The PDK used here is ASAP7 with modified .lib files: the timing, capacitance and power values were changed, while the .lef, .gds and wire RC files are unchanged. All results below are for the modified .lib, and differ from what the original PDK gives.

===== config.mk =====
export PLATFORM = asap7
export DESIGN_NAME = serial_add_ctrl
export DESIGN_NICKNAME = d
export VERILOG_FILES = /design/src/rtl/serial_add_pkg.sv /design/src/rtl/serial_add_ctrl_fa.sv /design/src/rtl/serial_add_ctrl.sv
export SDC_FILE = /design/constraint.sdc
export NUM_CORES = 1
export LEC_CHECK = 0
export ABC_AREA = 1
export ABC_CLOCK_PERIOD_IN_PS = 319
export BC_NLDM_LIB_FILES = /design/modified/asap7sc7p5t_AO_RVT_FF_nldm_211120.lib /design/modified/asap7sc7p5t_INVBUF_RVT_FF_nldm_220122.lib /design/modified/asap7sc7p5t_OA_RVT_FF_nldm_211120.lib /design/modified/asap7sc7p5t_SIMPLE_RVT_FF_nldm_211120.lib /design/modified/asap7sc7p5t_SEQ_RVT_FF_nldm_220123.lib
export BUFFER_PORTS_ARGS = -buffer_cell BUFx4_ASAP7_75t_R
export CORE_AREA = 1 1 12.5 12.7
export CORNER = BC
export DETAILED_ROUTE_END_ITERATION = 10
export DIE_AREA = 0 0 13.5 13.7
export GPL_ROUTABILITY_DRIVEN = 0
export RECOVER_POWER = 100
export SLEW_MARGIN = 20
export SYNTH_ARGS = -nofsm -noshare
export SYNTH_HDL_FRONTEND = slang
export SYNTH_SLANG_ARGS = --single-unit
export TNS_END_PERCENT = 1

===== constraint.sdc =====
# times in ps, capacitances in fF
create_clock -name clk -period 319 [get_ports clk]
set_clock_uncertainty 5 [all_clocks]
set_input_delay 31.9 -clock clk [delete_from_list [all_inputs] [get_ports clk]]
set_output_delay 31.9 -clock clk [all_outputs]
set_load 2 [all_outputs]

===== src/rtl/serial_add_pkg.sv =====
// Shared types for the bit-serial adder controller.
// FSM state encoding and counter sizing helper.
package serial_add_pkg;

  typedef enum logic [1:0] {
    IDLE = 2'd0,
    RUN  = 2'd1,
    DONE = 2'd2
  } state_t;

  // One extra bit so WIDTH=1 and powers of two fit.
  function automatic int cnt_width(input int w);
    return $clog2(w) + 1;
  endfunction

endpackage


===== src/rtl/serial_add_ctrl_fa.sv =====
// One-bit full adder used as the per-bit datapath slice.
// Ports: a, b, cin -> y (sum bit), carry (carry out).
module full_adder (
  input  logic a,
  input  logic b,
  input  logic cin,
  output logic y,
  output logic carry
);

  assign y     = a ^ b ^ cin;
  assign carry = (a & b) | (cin & (a ^ b));

endmodule


===== src/rtl/serial_add_ctrl.sv =====
// Bit-serial adder: one full_adder time-shared LSB first.
// Ports: clk, rst_n, start, a, b, cin -> busy, done, sum, cout.
module serial_add_ctrl
  import serial_add_pkg::*;
#(
  parameter int WIDTH = 8
) (
  input  logic             clk,
  input  logic             rst_n,
  input  logic             start,
  input  logic [WIDTH-1:0] a,
  input  logic [WIDTH-1:0] b,
  input  logic             cin,
  output logic             busy,
  output logic             done,
  output logic [WIDTH-1:0] sum,
  output logic             cout
);

  localparam int CW = cnt_width(WIDTH);

  state_t           st;
  logic [WIDTH-1:0] asr;
  logic [WIDTH-1:0] bsr;
  logic [WIDTH-1:0] ssr;
  logic             cy;
  logic [CW-1:0]    cnt;
  logic             fy;
  logic             fc;
  logic [WIDTH-1:0] snext;
  logic             last;

  full_adder u_fa (
    .a     (asr[0]),
    .b     (bsr[0]),
    .cin   (cy),
    .y     (fy),
    .carry (fc)
  );

  // New sum bit enters at the MSB; after WIDTH shifts
  // bit 0 of the result sits at ssr[0].
  assign snext = (ssr >> 1) | (WIDTH'(fy) << (WIDTH - 1));
  assign last  = (cnt == CW'(WIDTH - 1));

  always_ff @(posedge clk or negedge rst_n) begin
    if (!rst_n) begin
      st   <= IDLE;
      asr  <= '0;
      bsr  <= '0;
      ssr  <= '0;
      cy   <= 1'b0;
      cnt  <= '0;
      busy <= 1'b0;
      done <= 1'b0;
      sum  <= '0;
      cout <= 1'b0;
    end else begin
      unique case (st)
        IDLE: begin
          done <= 1'b0;
          if (start) begin
            asr  <= a;
            bsr  <= b;
            ssr  <= '0;
            cy   <= cin;
            cnt  <= '0;
            busy <= 1'b1;
            st   <= RUN;
          end
        end
        RUN: begin
          asr <= asr >> 1;
          bsr <= bsr >> 1;
          ssr <= snext;
          cy  <= fc;
          cnt <= cnt + 1'b1;
          if (last) begin
            sum  <= snext;
            cout <= fc;
            busy <= 1'b0;
            done <= 1'b1;
            st   <= DONE;
          end
        end
        DONE: begin
          done <= 1'b0;
          st   <= IDLE;
        end
        default: begin
          busy <= 1'b0;
          done <= 1'b0;
          st   <= IDLE;
        end
      endcase
    end
  end

endmodule


===== asap7_excerpts/config.mk =====
# From asap7/config.mk (excerpt)
# A value set with ?= is a default, which the design's own settings replace.
export DONT_USE_CELLS          = *x1p*_ASAP7* *xp*_ASAP7*
export DONT_USE_CELLS          += SDF* ICG*
export MIN_ROUTING_LAYER       ?= M2
export MIN_CLK_ROUTING_LAYER   ?= M4
export MAX_ROUTING_LAYER       ?= M7

===== asap7_excerpts/tech.lef =====
# From asap7/lef/asap7_tech_1x_201209.lef (excerpt)
LAYER M2
  TYPE ROUTING ;
  DIRECTION HORIZONTAL ;
  WIDTH 0.018 ;
  PITCH 0.045 0.036 ;
END M2
LAYER M3
  TYPE ROUTING ;
  DIRECTION VERTICAL ;
  PITCH 0.036 ;
  WIDTH 0.018 ;
END M3
LAYER M4
  TYPE ROUTING ;
  DIRECTION HORIZONTAL ;
  PITCH 0.048 ;
  WIDTH 0.024 ;
END M4
LAYER M5
  TYPE ROUTING ;
  DIRECTION VERTICAL ;
  PITCH 0.048 ;
  WIDTH 0.024 ;
END M5
LAYER M6
  TYPE ROUTING ;
  DIRECTION HORIZONTAL ;
  PITCH 0.064 ;
  WIDTH 0.032 ;
END M6
LAYER M7
  TYPE ROUTING ;
  DIRECTION VERTICAL ;
  PITCH 0.064 ;
  WIDTH 0.032 ;
  TYPE ROUTING ;
  DIRECTION VERTICAL ;
END M7
# From asap7/lef/asap7sc7p5t_28_R_1x_220121a.lef (excerpt)
SITE asap7sc7p5t
  CLASS CORE ;
  SIZE 0.054 BY 0.270 ;
END asap7sc7p5t

===== asap7_excerpts/setRC.tcl =====
# From asap7/setRC.tcl (excerpt)
# kohm/um and fF/um, for estimates until the routed wires are extracted.
set_layer_rc -layer M2 -resistance 4.62311E-02 -capacitance 1.84542E-01
set_layer_rc -layer M3 -resistance 3.63251E-02 -capacitance 1.53955E-01
set_layer_rc -layer M4 -resistance 2.03083E-02 -capacitance 1.89434E-01
set_layer_rc -layer M5 -resistance 1.93005E-02 -capacitance 1.71593E-01
set_layer_rc -layer M6 -resistance 1.18619E-02 -capacitance 1.76146E-01
set_layer_rc -layer M7 -resistance 1.25311E-02 -capacitance 1.47030E-01
set_wire_rc -signal -resistance 3.23151E-02 -capacitance 1.73323E-01
set_wire_rc -clock -resistance 5.13971E-02 -capacitance 1.44549E-01

===== asap7_excerpts/modified/cells.lib =====
/* modified .lib (not the original values) */
/* An excerpt, not the whole library; the values are the modified ones that the flow read. It holds,
   for a selection of cell families, the type with the most total area after synthesis. Some cells
   of the worst setup path after layout are included. Delay tables are given for some arcs of that
   path, cut to the rows and columns near its slews and loads. The other tables are samples, cut to
   their first index points. Units and nominal conditions, the same in each file, are given once.
   Everything else is left out. */
/* /design/modified/asap7sc7p5t_AO_RVT_FF_nldm_211120.lib (modified) */
library (asap7sc7p5t_AO_RVT_FF_nldm_211120) {
  delay_model : table_lookup;
  capacitive_load_unit (1,ff);
  leakage_power_unit : "1pW";
  time_unit : "1ps";
  voltage_unit : "1V";
  nom_voltage : 0.77;
  lu_table_template (delay_template_7x7_x1) {
    variable_1 : input_net_transition;
    variable_2 : total_output_net_capacitance;
  }
  power_lut_template (power_template_7x7_x1) {
    variable_1 : input_transition_time;
    variable_2 : total_output_net_capacitance;
  }
  cell (AOI21x1_ASAP7_75t_R) {
    area : 0.11664;
    leakage_power () {
      value : 68.6737;
    }
    pin (Y) {
      direction : output;
      function : "(!A1 * !B) + (!A2 * !B)";
      max_capacitance : 23.04;
      timing () {
        related_pin : "A2";
        timing_sense : negative_unate;
        timing_type : combinational;
        cell_rise (delay_template_7x7_x1) {
          index_1 ("20, 40, 80");
          index_2 ("0.36, 0.72, 1.44");
          values ( \
            "14.9379, 16.8294, 20.2965", \
            "18.6879, 20.9672, 25.1675", \
            "24.1931, 27.0337, 32.35" \
          );
        }
      }
      internal_power () {
        related_pin : "B";
        when : "(!A1 * !A2)";
        rise_power (power_template_7x7_x1) {
          index_1 ("5, 10, 20");
          index_2 ("0.36, 0.72");
          values ( \
            "0.318304, 0.32299", \
            "0.312947, 0.315547", \
            "0.317107, 0.318037" \
          );
        }
      }
    }
    pin (A1) {
      direction : input;
      capacitance : 1.14061;
    }
    pin (A2) {
      direction : input;
      capacitance : 1.00259;
    }
    pin (B) {
      direction : input;
      capacitance : 1.14229;
    }
  }
}
/* /design/modified/asap7sc7p5t_INVBUF_RVT_FF_nldm_220122.lib (modified) */
library (asap7sc7p5t_INVBUF_RVT_FF_nldm_211120) {
  lu_table_template (delay_template_7x7_x1) {
    variable_1 : input_net_transition;
    variable_2 : total_output_net_capacitance;
  }
  cell (BUFx2_ASAP7_75t_R) {
    area : 0.0729;
    leakage_power () {
      value : 58.2757;
    }
    pin (Y) {
      direction : output;
      function : "A";
      max_capacitance : 92.16;
    }
    pin (A) {
      direction : input;
      capacitance : 0.473174;
    }
  }
  cell (BUFx3_ASAP7_75t_R) {
    area : 0.08748;
    pin (Y) {
      direction : output;
      function : "A";
      max_capacitance : 92.16;
      timing () {
        related_pin : "A";
        timing_sense : positive_unate;
        timing_type : combinational;
        cell_rise (delay_template_7x7_x1) {
          index_1 ("40, 80, 160");
          index_2 ("5.76, 11.52, 23.04");
          values ( \
            "25.2635, 30.8877, 41.6416", \
            "30.3123, 35.958, 46.7765", \
            "36.8092, 42.4417, 53.1871" \
          );
        }
      }
    }
    pin (A) {
      direction : input;
      capacitance : 0.568681;
    }
  }
  cell (INVx1_ASAP7_75t_R) {
    area : 0.04374;
    leakage_power () {
      value : 18.5912;
    }
    pin (Y) {
      direction : output;
      function : "!A";
      max_capacitance : 46.08;
    }
    pin (A) {
      direction : input;
      capacitance : 0.546973;
    }
  }
  cell (INVx3_ASAP7_75t_R) {
    area : 0.0729;
    pin (Y) {
      direction : output;
      function : "!A";
      max_capacitance : 92.16;
      timing () {
        related_pin : "A";
        timing_sense : negative_unate;
        timing_type : combinational;
        cell_fall (delay_template_7x7_x1) {
          index_1 ("20, 40");
          index_2 ("1.44, 2.88");
          values ( \
            "10.2998, 14.003", \
            "12.7796, 17.6402" \
          );
        }
      }
    }
    pin (A) {
      direction : input;
      capacitance : 1.56756;
    }
  }
}
/* /design/modified/asap7sc7p5t_OA_RVT_FF_nldm_211120.lib (modified) */
library (asap7sc7p5t_OA_RVT_FF_nldm_211120) {
  lu_table_template (delay_template_7x7_x1) {
    variable_1 : input_net_transition;
    variable_2 : total_output_net_capacitance;
  }
  cell (OAI22x1_ASAP7_75t_R) {
    area : 0.1458;
    leakage_power () {
      value : 75.6491;
    }
    pin (Y) {
      direction : output;
      function : "(!A1 * !A2) + (!B1 * !B2)";
      max_capacitance : 46.08;
      timing () {
        related_pin : "A1";
        timing_sense : negative_unate;
        timing_type : combinational;
        cell_rise (delay_template_7x7_x1) {
          index_1 ("5, 10");
          index_2 ("0.72, 1.44");
          values ( \
            "11.7152, 14.8456", \
            "13.4453, 16.5665" \
          );
        }
      }
    }
    pin (A1) {
      direction : input;
      capacitance : 1.10183;
    }
    pin (A2) {
      direction : input;
      capacitance : 1.22837;
    }
    pin (B1) {
      direction : input;
      capacitance : 1.01604;
    }
    pin (B2) {
      direction : input;
      capacitance : 1.14932;
    }
  }
}
/* /design/modified/asap7sc7p5t_SIMPLE_RVT_FF_nldm_211120.lib (modified) */
library (asap7sc7p5t_SIMPLE_RVT_FF_nldm_250407) {
  lu_table_template (delay_template_7x7) {
    variable_1 : input_net_transition;
    variable_2 : total_output_net_capacitance;
  }
  power_lut_template (power_template_7x7) {
    variable_1 : input_transition_time;
    variable_2 : total_output_net_capacitance;
  }
  cell (AND2x2_ASAP7_75t_R) {
    area : 0.08748;
    cell_leakage_power : 57.5754;
    leakage_power () {
      value : 57.5754;
    }
    pin (Y) {
      direction : output;
      function : "(A * B)";
      max_capacitance : 92.16;
    }
    pin (A) {
      direction : input;
      capacitance : 0.475043;
    }
    pin (B) {
      direction : input;
      capacitance : 0.484689;
    }
  }
  cell (AND2x4_ASAP7_75t_R) {
    area : 0.1458;
    pin (Y) {
      direction : output;
      function : "(A * B)";
      max_capacitance : 184.32;
      timing () {
        related_pin : "A";
        timing_sense : positive_unate;
        timing_type : combinational;
        cell_fall (delay_template_7x7) {
          index_1 ("5, 10, 20, 40");
          index_2 ("5.76, 11.52, 23.04, 46.08");
          values ( \
            "16.8331, 20.7262, 27.833, 41.6506", \
            "18.566, 22.4614, 29.5808, 43.4018", \
            "21.9336, 25.8329, 32.9495, 46.7707", \
            "27.2513, 31.2318, 38.4128, 52.2312" \
          );
        }
      }
    }
    pin (A) {
      direction : input;
      capacitance : 0.947764;
    }
    pin (B) {
      direction : input;
      capacitance : 0.913332;
    }
  }
  cell (FAx1_ASAP7_75t_R) {
    area : 0.20412;
    cell_leakage_power : 85.8037;
    leakage_power () {
      value : 85.8037;
    }
    pin (CON) {
      direction : output;
      function : "(!A * !B) + (!A * !CI) + (!B * !CI)";
      max_capacitance : 46.08;
      timing () {
        related_pin : "A";
        timing_sense : negative_unate;
        timing_type : combinational;
        cell_rise (delay_template_7x7) {
          index_1 ("5, 10");
          index_2 ("0.72, 1.44");
          values ( \
            "19.2432, 24.4216", \
            "21.0985, 26.2944" \
          );
        }
      }
    }
    pin (SN) {
      direction : output;
      function : "(A * B * !CI) + (A * !B * CI) + (!A * B * CI) + (!A * !B * !CI)";
      max_capacitance : 46.08;
    }
    pin (A) {
      direction : input;
      capacitance : 2.18631;
    }
    pin (B) {
      direction : input;
      capacitance : 2.39892;
    }
    pin (CI) {
      direction : input;
      capacitance : 1.76688;
    }
  }
  cell (NAND2x1_ASAP7_75t_R) {
    area : 0.08748;
    cell_leakage_power : 30.6696;
    leakage_power () {
      value : 30.6696;
    }
    pin (Y) {
      direction : output;
      function : "(!A) + (!B)";
      max_capacitance : 46.08;
      timing () {
        related_pin : "B";
        timing_sense : negative_unate;
        timing_type : combinational;
        cell_fall (delay_template_7x7) {
          index_1 ("20, 40, 80");
          index_2 ("0.72, 1.44");
          values ( \
            "14.6014, 19.3198", \
            "17.4869, 23.8191", \
            "20.3553, 28.5358" \
          );
        }
      }
    }
    pin (A) {
      direction : input;
      capacitance : 1.00345;
    }
    pin (B) {
      direction : input;
      capacitance : 1.00491;
    }
  }
  cell (NOR2x1_ASAP7_75t_R) {
    area : 0.08748;
    cell_leakage_power : 23.8539;
    leakage_power () {
      value : 23.8539;
    }
    pin (Y) {
      direction : output;
      function : "(!A * !B)";
      max_capacitance : 46.08;
      timing () {
        related_pin : "A";
        timing_sense : negative_unate;
        timing_type : combinational;
        cell_rise (delay_template_7x7) {
          index_1 ("5, 10, 20");
          index_2 ("0.72, 1.44");
          values ( \
            "11.189, 14.3042", \
            "13.1988, 16.4134", \
            "15.7881, 19.6208" \
          );
        }
      }
      internal_power () {
        related_pin : "B";
        rise_power (power_template_7x7) {
          index_1 ("5, 10");
          index_2 ("0.72, 1.44, 2.88");
          values ( \
            "0.396288, 0.405447, 0.412812", \
            "0.386106, 0.393701, 0.40371" \
          );
        }
      }
    }
    pin (A) {
      direction : input;
      capacitance : 0.893341;
    }
    pin (B) {
      direction : input;
      capacitance : 0.905436;
    }
  }
  cell (TIEHIx1_ASAP7_75t_R) {
    area : 0.04374;
    cell_leakage_power : 0.475665;
    leakage_power () {
      value : 0.475665;
    }
    pin (H) {
      direction : output;
      function : "1";
    }
  }
  cell (XOR2x2_ASAP7_75t_R) {
    area : 0.16038;
    cell_leakage_power : 74.1284;
    leakage_power () {
      value : 74.1284;
    }
    pin (Y) {
      direction : output;
      function : "(A * !B) + (!A * B)";
      max_capacitance : 92.16;
      timing () {
        related_pin : "A";
        timing_sense : non_unate;
        timing_type : combinational;
        cell_rise (delay_template_7x7) {
          index_1 ("5, 10, 20");
          index_2 ("1.44, 2.88, 5.76");
          values ( \
            "25.5833, 28.4465, 33.3205", \
            "27.2084, 30.0762, 34.9492", \
            "30.0346, 32.9048, 37.7809" \
          );
        }
      }
    }
    pin (A) {
      direction : input;
      capacitance : 0.886285;
    }
    pin (B) {
      direction : input;
      capacitance : 0.962749;
    }
  }
}
/* /design/modified/asap7sc7p5t_SEQ_RVT_FF_nldm_220123.lib (modified) */
library (asap7sc7p5t_SEQ_RVT_FF_nldm_220123) {
  lu_table_template (delay_template_7x7) {
    variable_1 : input_net_transition;
    variable_2 : total_output_net_capacitance;
  }
  power_lut_template (passive_power_template_7x1) {
    variable_1 : input_transition_time;
  }
  cell (DFFASRHQNx1_ASAP7_75t_R) {
    area : 0.37908;
    leakage_power () {
      value : 80.0818;
    }
    pin (QN) {
      direction : output;
      function : "IQN";
      max_capacitance : 46.08;
      timing () {
        related_pin : "CLK";
        timing_sense : non_unate;
        timing_type : rising_edge;
        cell_rise (delay_template_7x7) {
          index_1 ("10, 20, 40");
          index_2 ("1.44, 2.88");
          values ( \
            "51.6612, 58.8351", \
            "54.9923, 62.1656", \
            "59.8222, 66.9974" \
          );
        }
      }
    }
    pin (CLK) {
      direction : input;
      capacitance : 0.39749;
      internal_power () {
        when : "(!D * !RESETN * !SETN * !QN)";
        rise_power (passive_power_template_7x1) {
          index_1 ("5, 10, 20");
          values ( \
            "0.230805, 0.227465, 0.224231" \
          );
        }
      }
    }
    pin (D) {
      direction : input;
      capacitance : 0.492509;
    }
    pin (RESETN) {
      direction : input;
      capacitance : 0.634298;
    }
    pin (SETN) {
      direction : input;
      capacitance : 0.919923;
    }
    ff (IQN,IQNN) {
      clear : "!SETN";
      clocked_on : "CLK";
      next_state : "!D";
      preset : "!RESETN";
    }
  }
}

(results with the modified .lib)
; ---- Yosys cells after proc, flatten, opt, wreduce, memory -nomap -nowiden
; Cells that the tools add are included.
[word_totals]
ff_bits = 42
input_bits = 20
elab_cells = 47
[op_classes]
n_addsub = 1
n_eq_ne = 5
muxes = 18
bitwise_logic = 7
reduce_logical = 6
[ops]
columns = op, count
row1 = $pmux W8 S2, 3
row2 = $mux W8, 3
row3 = $or A7 B8 Y8, 1
row4 = $pmux W4 S2, 1
row5 = $reduce_and A2 Y1, 3
row6 = $mux W1, 5
row7 = $add A4 B1 Y4 const B, 1
row8 = $eq A4 B3 Y1 const B, 1
row9 = $mux W2, 2
row10 = $mux W4, 1
row11 = $ne A2 B2 Y1 const B, 2
row12 = $pmux W2 S2, 1
row13 = $pmux W1 S3, 1
row14 = $reduce_and A3 Y1, 1
row15 = $and A1 B1 Y1, 2
row16 = $eq A2 B1 Y1 const B, 1
row17 = $eq A2 B2 Y1 const B, 1
row18 = $logic_not A2 Y1, 1
row19 = $pmux W1 S2, 1
row20 = $reduce_bool A2 Y1, 1
row21 = $xor A1 B1 Y1, 2
row22 = $not A1 Y1, 1
row23 = $or A1 B1 Y1, 1

; ---- Longest topological paths before layout
[logic_depth]
ltp_word = 4
ltp_mapped = 6

; ---- Hierarchy
; Synthesis repeated with hierarchy kept, for this count alone.
[unflattened]
hier_cells = 217
area_unflattened_um2 = 32.061
[modules_own_cells]
columns = mod, instances, cells_each, area_per_inst_um2
row1 = serial_add_ctrl, 1, 214, 31.682
row2 = full_adder, 1, 3, 0.379

; ---- Worst setup path after synthesis
; OpenSTA, ideal clock, no wires.
[synth_timing]
path_type = register to register
from = register st[0]
to = register cnt[2]
setup_time_ps = 18.0
arrival_ps = 181.9
slack_ps = 114.1
stages_incl_launch_ff = 7
period_less_slack_ps = 204.9
path_cell_list = DFFASRHQNx1 > INVx3 > AND2x4 > INVx3 > BUFx2 > OAI21x1 > AND2x2
[synth_via]
elab_chain_len = 3
elab_cells_between_ends = 6
classes_between = eq/ne: 2 / mux: 1 / reduce/logical: 3
[synth_lines]
columns = item, line
row1 = from (decl), serial_add_ctrl.sv:22  ; state_t st;
row2 = from (signal assigned), serial_add_ctrl.sv:48  ; st <= IDLE;
row3 = from (signal assigned), serial_add_ctrl.sv:69  ; st <= RUN;
row4 = from (signal assigned), serial_add_ctrl.sv:83  ; st <= DONE;
row5 = $eq A2 B1 Y1 / $logic_not A2 Y1 (equally long branches), serial_add_ctrl.sv:59  ; unique case (st)
row6 = $reduce_bool A2 Y1 (no line) / $ne A2 B2 Y1 (equally long branches), -
row7 = $reduce_and A2 Y1 (no line), -
row8 = to (signal assigned), serial_add_ctrl.sv:77  ; cnt <= cnt + 1'b1;
row9 = to (decl), serial_add_ctrl.sv:27  ; logic [CW-1:0] cnt;
; Parallel ways exist; a longest one is shown, timed or not.
; A chain may end at the register's enable or synchronous reset.

; ---- Worst setup path in the final report
[layout_timing]
from = register st[0]
to = register bsr[1]
[layout_via]
elab_chain_len = 3
elab_cells_between_ends = 6
classes_between = eq/ne: 2 / mux: 1 / reduce/logical: 3
[layout_lines]
columns = item, line
row1 = $eq A2 B1 Y1 / $logic_not A2 Y1 (equally long branches), serial_add_ctrl.sv:59
row2 = $reduce_bool A2 Y1 (no line) / $ne A2 B2 Y1 (equally long branches), -
row3 = $reduce_and A2 Y1 (no line), -
row4 = to (signal assigned), serial_add_ctrl.sv:74  ; bsr <= bsr >> 1;
row5 = to (decl), serial_add_ctrl.sv:24  ; logic [WIDTH-1:0] bsr;
; Parallel ways exist; a longest one is shown, timed or not.

; ---- The excerpt's cells in the synthesized netlist
[synth_cells_by_type]
columns = cell_type, count, total_area_um2
row1 = DFFASRHQNx1, 41, 15.542
row2 = AOI21x1, 25, 2.916
row3 = NOR2x1, 25, 2.187
row4 = AND2x2, 22, 1.925
row5 = INVx1, 35, 1.531
row6 = NAND2x1, 17, 1.487
row7 = OAI22x1, 7, 1.021
row8 = BUFx2, 9, 0.656
row9 = BUFx3, 4, 0.350
row10 = INVx3, 3, 0.219
row11 = FAx1, 1, 0.204
row12 = XOR2x2, 1, 0.160
row13 = AND2x4, 1, 0.146
row14 = TIEHIx1, 1, 0.044
row15 = types not in the excerpt (5), 39, 3.703
row16 = all cells, 231, 32.091

; ---- Worst setup path after layout, arc by arc
; With extracted wires. A load is pins plus wire; the timer also models wire resistance, so a delay can differ from the table's value at that load.
[layout_launch]
path_type = register to register
launch_clock_arrival_ps = 42.9
[layout_path_arcs]
columns = cell_type, pins, edges, wire_delay_in_ps, input_slew_ps, load_fF, cell_delay_ps
row1 = DFFASRHQNx1, CLK -> QN, rise -> rise, 0.0, 17.7, 2.14, 57.7
row2 = INVx3, A -> Y, rise -> fall, 0.1, 28.2, 1.54, 11.6
row3 = AND2x4, A -> Y, fall -> fall, 0.1, 14.2, 21.90, 26.7
row4 = INVx1, A -> Y, fall -> rise, 2.7, 36.4, 9.37, 65.5
row5 = BUFx3, A -> Y, rise -> rise, 0.8, 106.8, 9.62, 35.8
row6 = NAND2x1, B -> Y, rise -> fall, 0.7, 26.3, 1.23, 19.1
row7 = AOI21x1, A2 -> Y, fall -> rise, 0.2, 24.7, 0.60, 17.1
[layout_capture]
arrival_ps = 281.0
required_time_ps = 340.1
slack_ps = 59.1

(results with the modified .lib)
==> results by group <==
Status
  – Status: finished clean

Timing
  – Final TNS setup: 0 ps
  – Hold slack: 13.7 ps
  – Minimum clock period: around 260 ps
  – Endpoints failing hold: 0
  – Count of pins over their slew limit: 0
  – Rel. slew slack: 62.7%
  – Finish-stage setup viols: 0
  – Worst Max-Slew Pin Slew: 119 ps
  – Part of the cycle the worst path needs: about four fifths
  – RSZ-0062 raised after global routing: false
  – Peak Freq: 3850 MHz

Power
  – Pwr dens: 21200 mW/mm²
  – Worst VDD drop: 2.87 mV
  – Sequential Power Share: between 30% and 40%
  – Comb pwr share: 57.5%
  – Pleak: about 11 nW
  – Internal power: ~0.45 mW
  – Switching part of the total power: approximately 47%
  – Net Switching: 0.396 mW
  – Part of the power in the clock network: 10.4%

Floorplanning
  – Die Area: 185 µm²
  – Die H: 13.7 µm
  – Die span in x: 13.5 µm
  – Row cnt: 43
  – Starting Density: 24.1%
  – CORE AREA: 133 µm²
  – IO Pins: 31

Layout
  – Ant diodes: 0
  – Final Core Density: about 30%
  – Most frequent cells in the layout: DFFASRHQNx1 (41), TIEHIx1 (41), INVx1 (36), BUFx4 (34)
  – Share of cells above drive strength 1: 24.0%
  – Net count of the finished layout: around 320
  – P&R area growth vs syn: 24.0%
  – Finished Cell Area: roughly 40 µm²

Worst setup path
  – CP required: approximately 340 ps
  – Setup CP Type: reg -> reg
  – R2r worst-path depth: 6
  – CP max FO: 24
  – Crit path DAT: 281 ps
  – Flop2flop setup slack: between 50 and 60 ps
  – R2r startpoint: st[0]
  – Worst Setup Start Kind: flop
  – Reg-to-reg critical path endpoint: bsr[1]
  – Crit end category: flop

Detailed routing
  – Vias per cell: roughly 5.3
  – Drt first pass iters: 3
  – Drc violations: 0
  – Routed wire length: 551 µm
  – Starting DRT DRC Count: 37
  – Routed length on M2: 230 µm
  – WL per Instance: approximately 1.4 µm
  – Routed vias: 2059
  – Final antenna-violating net count: 0
  – M3 WL post-DR: 265 µm
  – M4 wire len: 37 µm

Global route
  – Total track usage: between 3 and 4%
  – GR Overflow Total: 0
  – Vias in the first global route: slightly below 2000
  – First-pass GRT wire length: a little over 900 µm
  – Largest net degree at the start of global routing: 42

Yosys
  – Netlist cell types: 19
  – Syn avg cell area: 0.139 µm²
  – Number of synthesis warnings: 1
  – Synthesized cell area: 32.1 µm²
  – Seq/Total Area, Yosys: between 40 and 50%
  – Synth Instances: around 230
  – Seq cells post-synth: a little over 40

Clock tree
  – CTS tree: built
  – Total CTS buffers: 5
  – CTS Root Cell: BUFx4
  – Setup bufs post-CTS: 0
  – Clock transition at path regs: approximately 18 ps
  – Clk sinks: 41
  – H-tree levels: 2
  – PostCTS Resize Cnt: 0
  – Maximum clock path buffer count: 2
  – Worst skew pair latency: 43 ps

Placed design
  – Hpwl dp: around 390 µm
  – Dpl cell area: 39.0 µm²
  – # port buffers: 30

Min path
  – Hold wc startpoint: a[5]
  – Hold path cells: 3
  – Hold Crit Endpoint: asr[5]
  – Worst Hold Class: in -> reg

Flow run
  – # Max-Cap Violations: 0
==> what timing repair did <==
action,in CTS,in global routing
setup endpoints to repair,0,0
endpoints found under the hold margin,41,3
hold buffers,1,1
==> power groups by stage <==
stage / clock (mW) / combinational (mW) / sequential, mW
global route: 0.0954 / 0.517 / 0.275
floorplan: 0 / 0.411 / 0.267
CTS: 0.0905 / 0.492 / 0.270
detailed placement: 0 / 0.490 / 0.273
global placement: 0 / 0.485 / 0.273
finish: 0.0877 / 0.484 / 0.270
==> flip-flops by register name (all words and copies together), names as in the netlist, 2 cells and up <==
register  cells
sum           8
asr           8
bsr           8
cnt           4
ssr           7
st            2
==> metrics by stage <==
step	power [mW]	instances	setup WS, ps
6_report	0.842	390	59.1
4_1_cts	0.852	389	93.4
5_1_grt	0.888	390	48.9
3_3_place_gp	0.758	380	100
3_5_place_dp	0.763	380	97.1
2_1_floorplan	0.678	271	114
==> how the worst max path moves through the flow <==
stage,startpoint,to,slack [ps],cells past startpoint
floorplan,st[0],cnt[2],114,6
finish,st[0],bsr[1],59,6
detailed placement,st[0],bsr[2],97,6
CTS,st[0],bsr[1],93,6
global route,st[0],cy,49,6
global placement,st[0],asr[1],100,6
==> cells in the mapped netlist <==
library cell | count | share of area, %
INVx1 | 35 | 4.8
FAx1 | 1 | 0.64
AND2x2 | 22 | 6.0
XOR2x2 | 1 | 0.50
DFFASRHQNx1 | 41 | 48
OAI22x1 | 7 | 3.2
AOI21x1 | 25 | 9.1
NOR2x1 | 25 | 6.8
AND3x1 | 19 | 5.2
AO21x1 | 5 | 1.4
TIEHIx1 | 1 | 0.14
OA21x2 | 1 | 0.32
OAI21x1 | 5 | 1.8
BUFx2 | 9 | 2.0
INVx3 | 3 | 0.68
NAND2x1 | 17 | 4.6
BUFx3 | 4 | 1.1
AND2x4 | 1 | 0.45
AND4x1 | 9 | 2.9
==> cell families after synthesis <==
kind of cell               Yosys count  share of synthesized area, %
buffers and inverters               51                          8.59
xor gates and xnor gates             1                         0.500
DFF                                 41                          48.4
other                                1                         0.136
and+or+nand+nor                     93                          25.9
AOI/OAI and AO/OA                   43                          15.8
adders and majority gates            1                         0.636
==> critical path: stages (launching register included) <==
cell         delay, ps
DFFASRHQNx1         58
INVx3               12
AND2x4              27
INVx1               66
BUFx3               36
NAND2x1             19
AOI21x1             17
==> cell type report <==
class / count / area [µm²]
tap: 86 / 2.51
multi-input combinational: 138 / 13.7
inverter: 38 / 1.72
tie: 41 / 1.79
clock inverter: 2 / 0.175
clock buffer: 6 / 0.583
sequential: 41 / 15.5
timing repair buffer: 38 / 3.72
fill: 627 / 93.1
==> per-layer routing <==
layer / global-route usage [%] / share of wire, %
M4: 1.81 / 6.7
M5: 1.32 / 3.1
M6: 0 / 0
M2: 8.81 / 42
M3: 6.98 / 48
M7: 0 / 0
No activity file was read; power rests on OpenSTA's default activity.
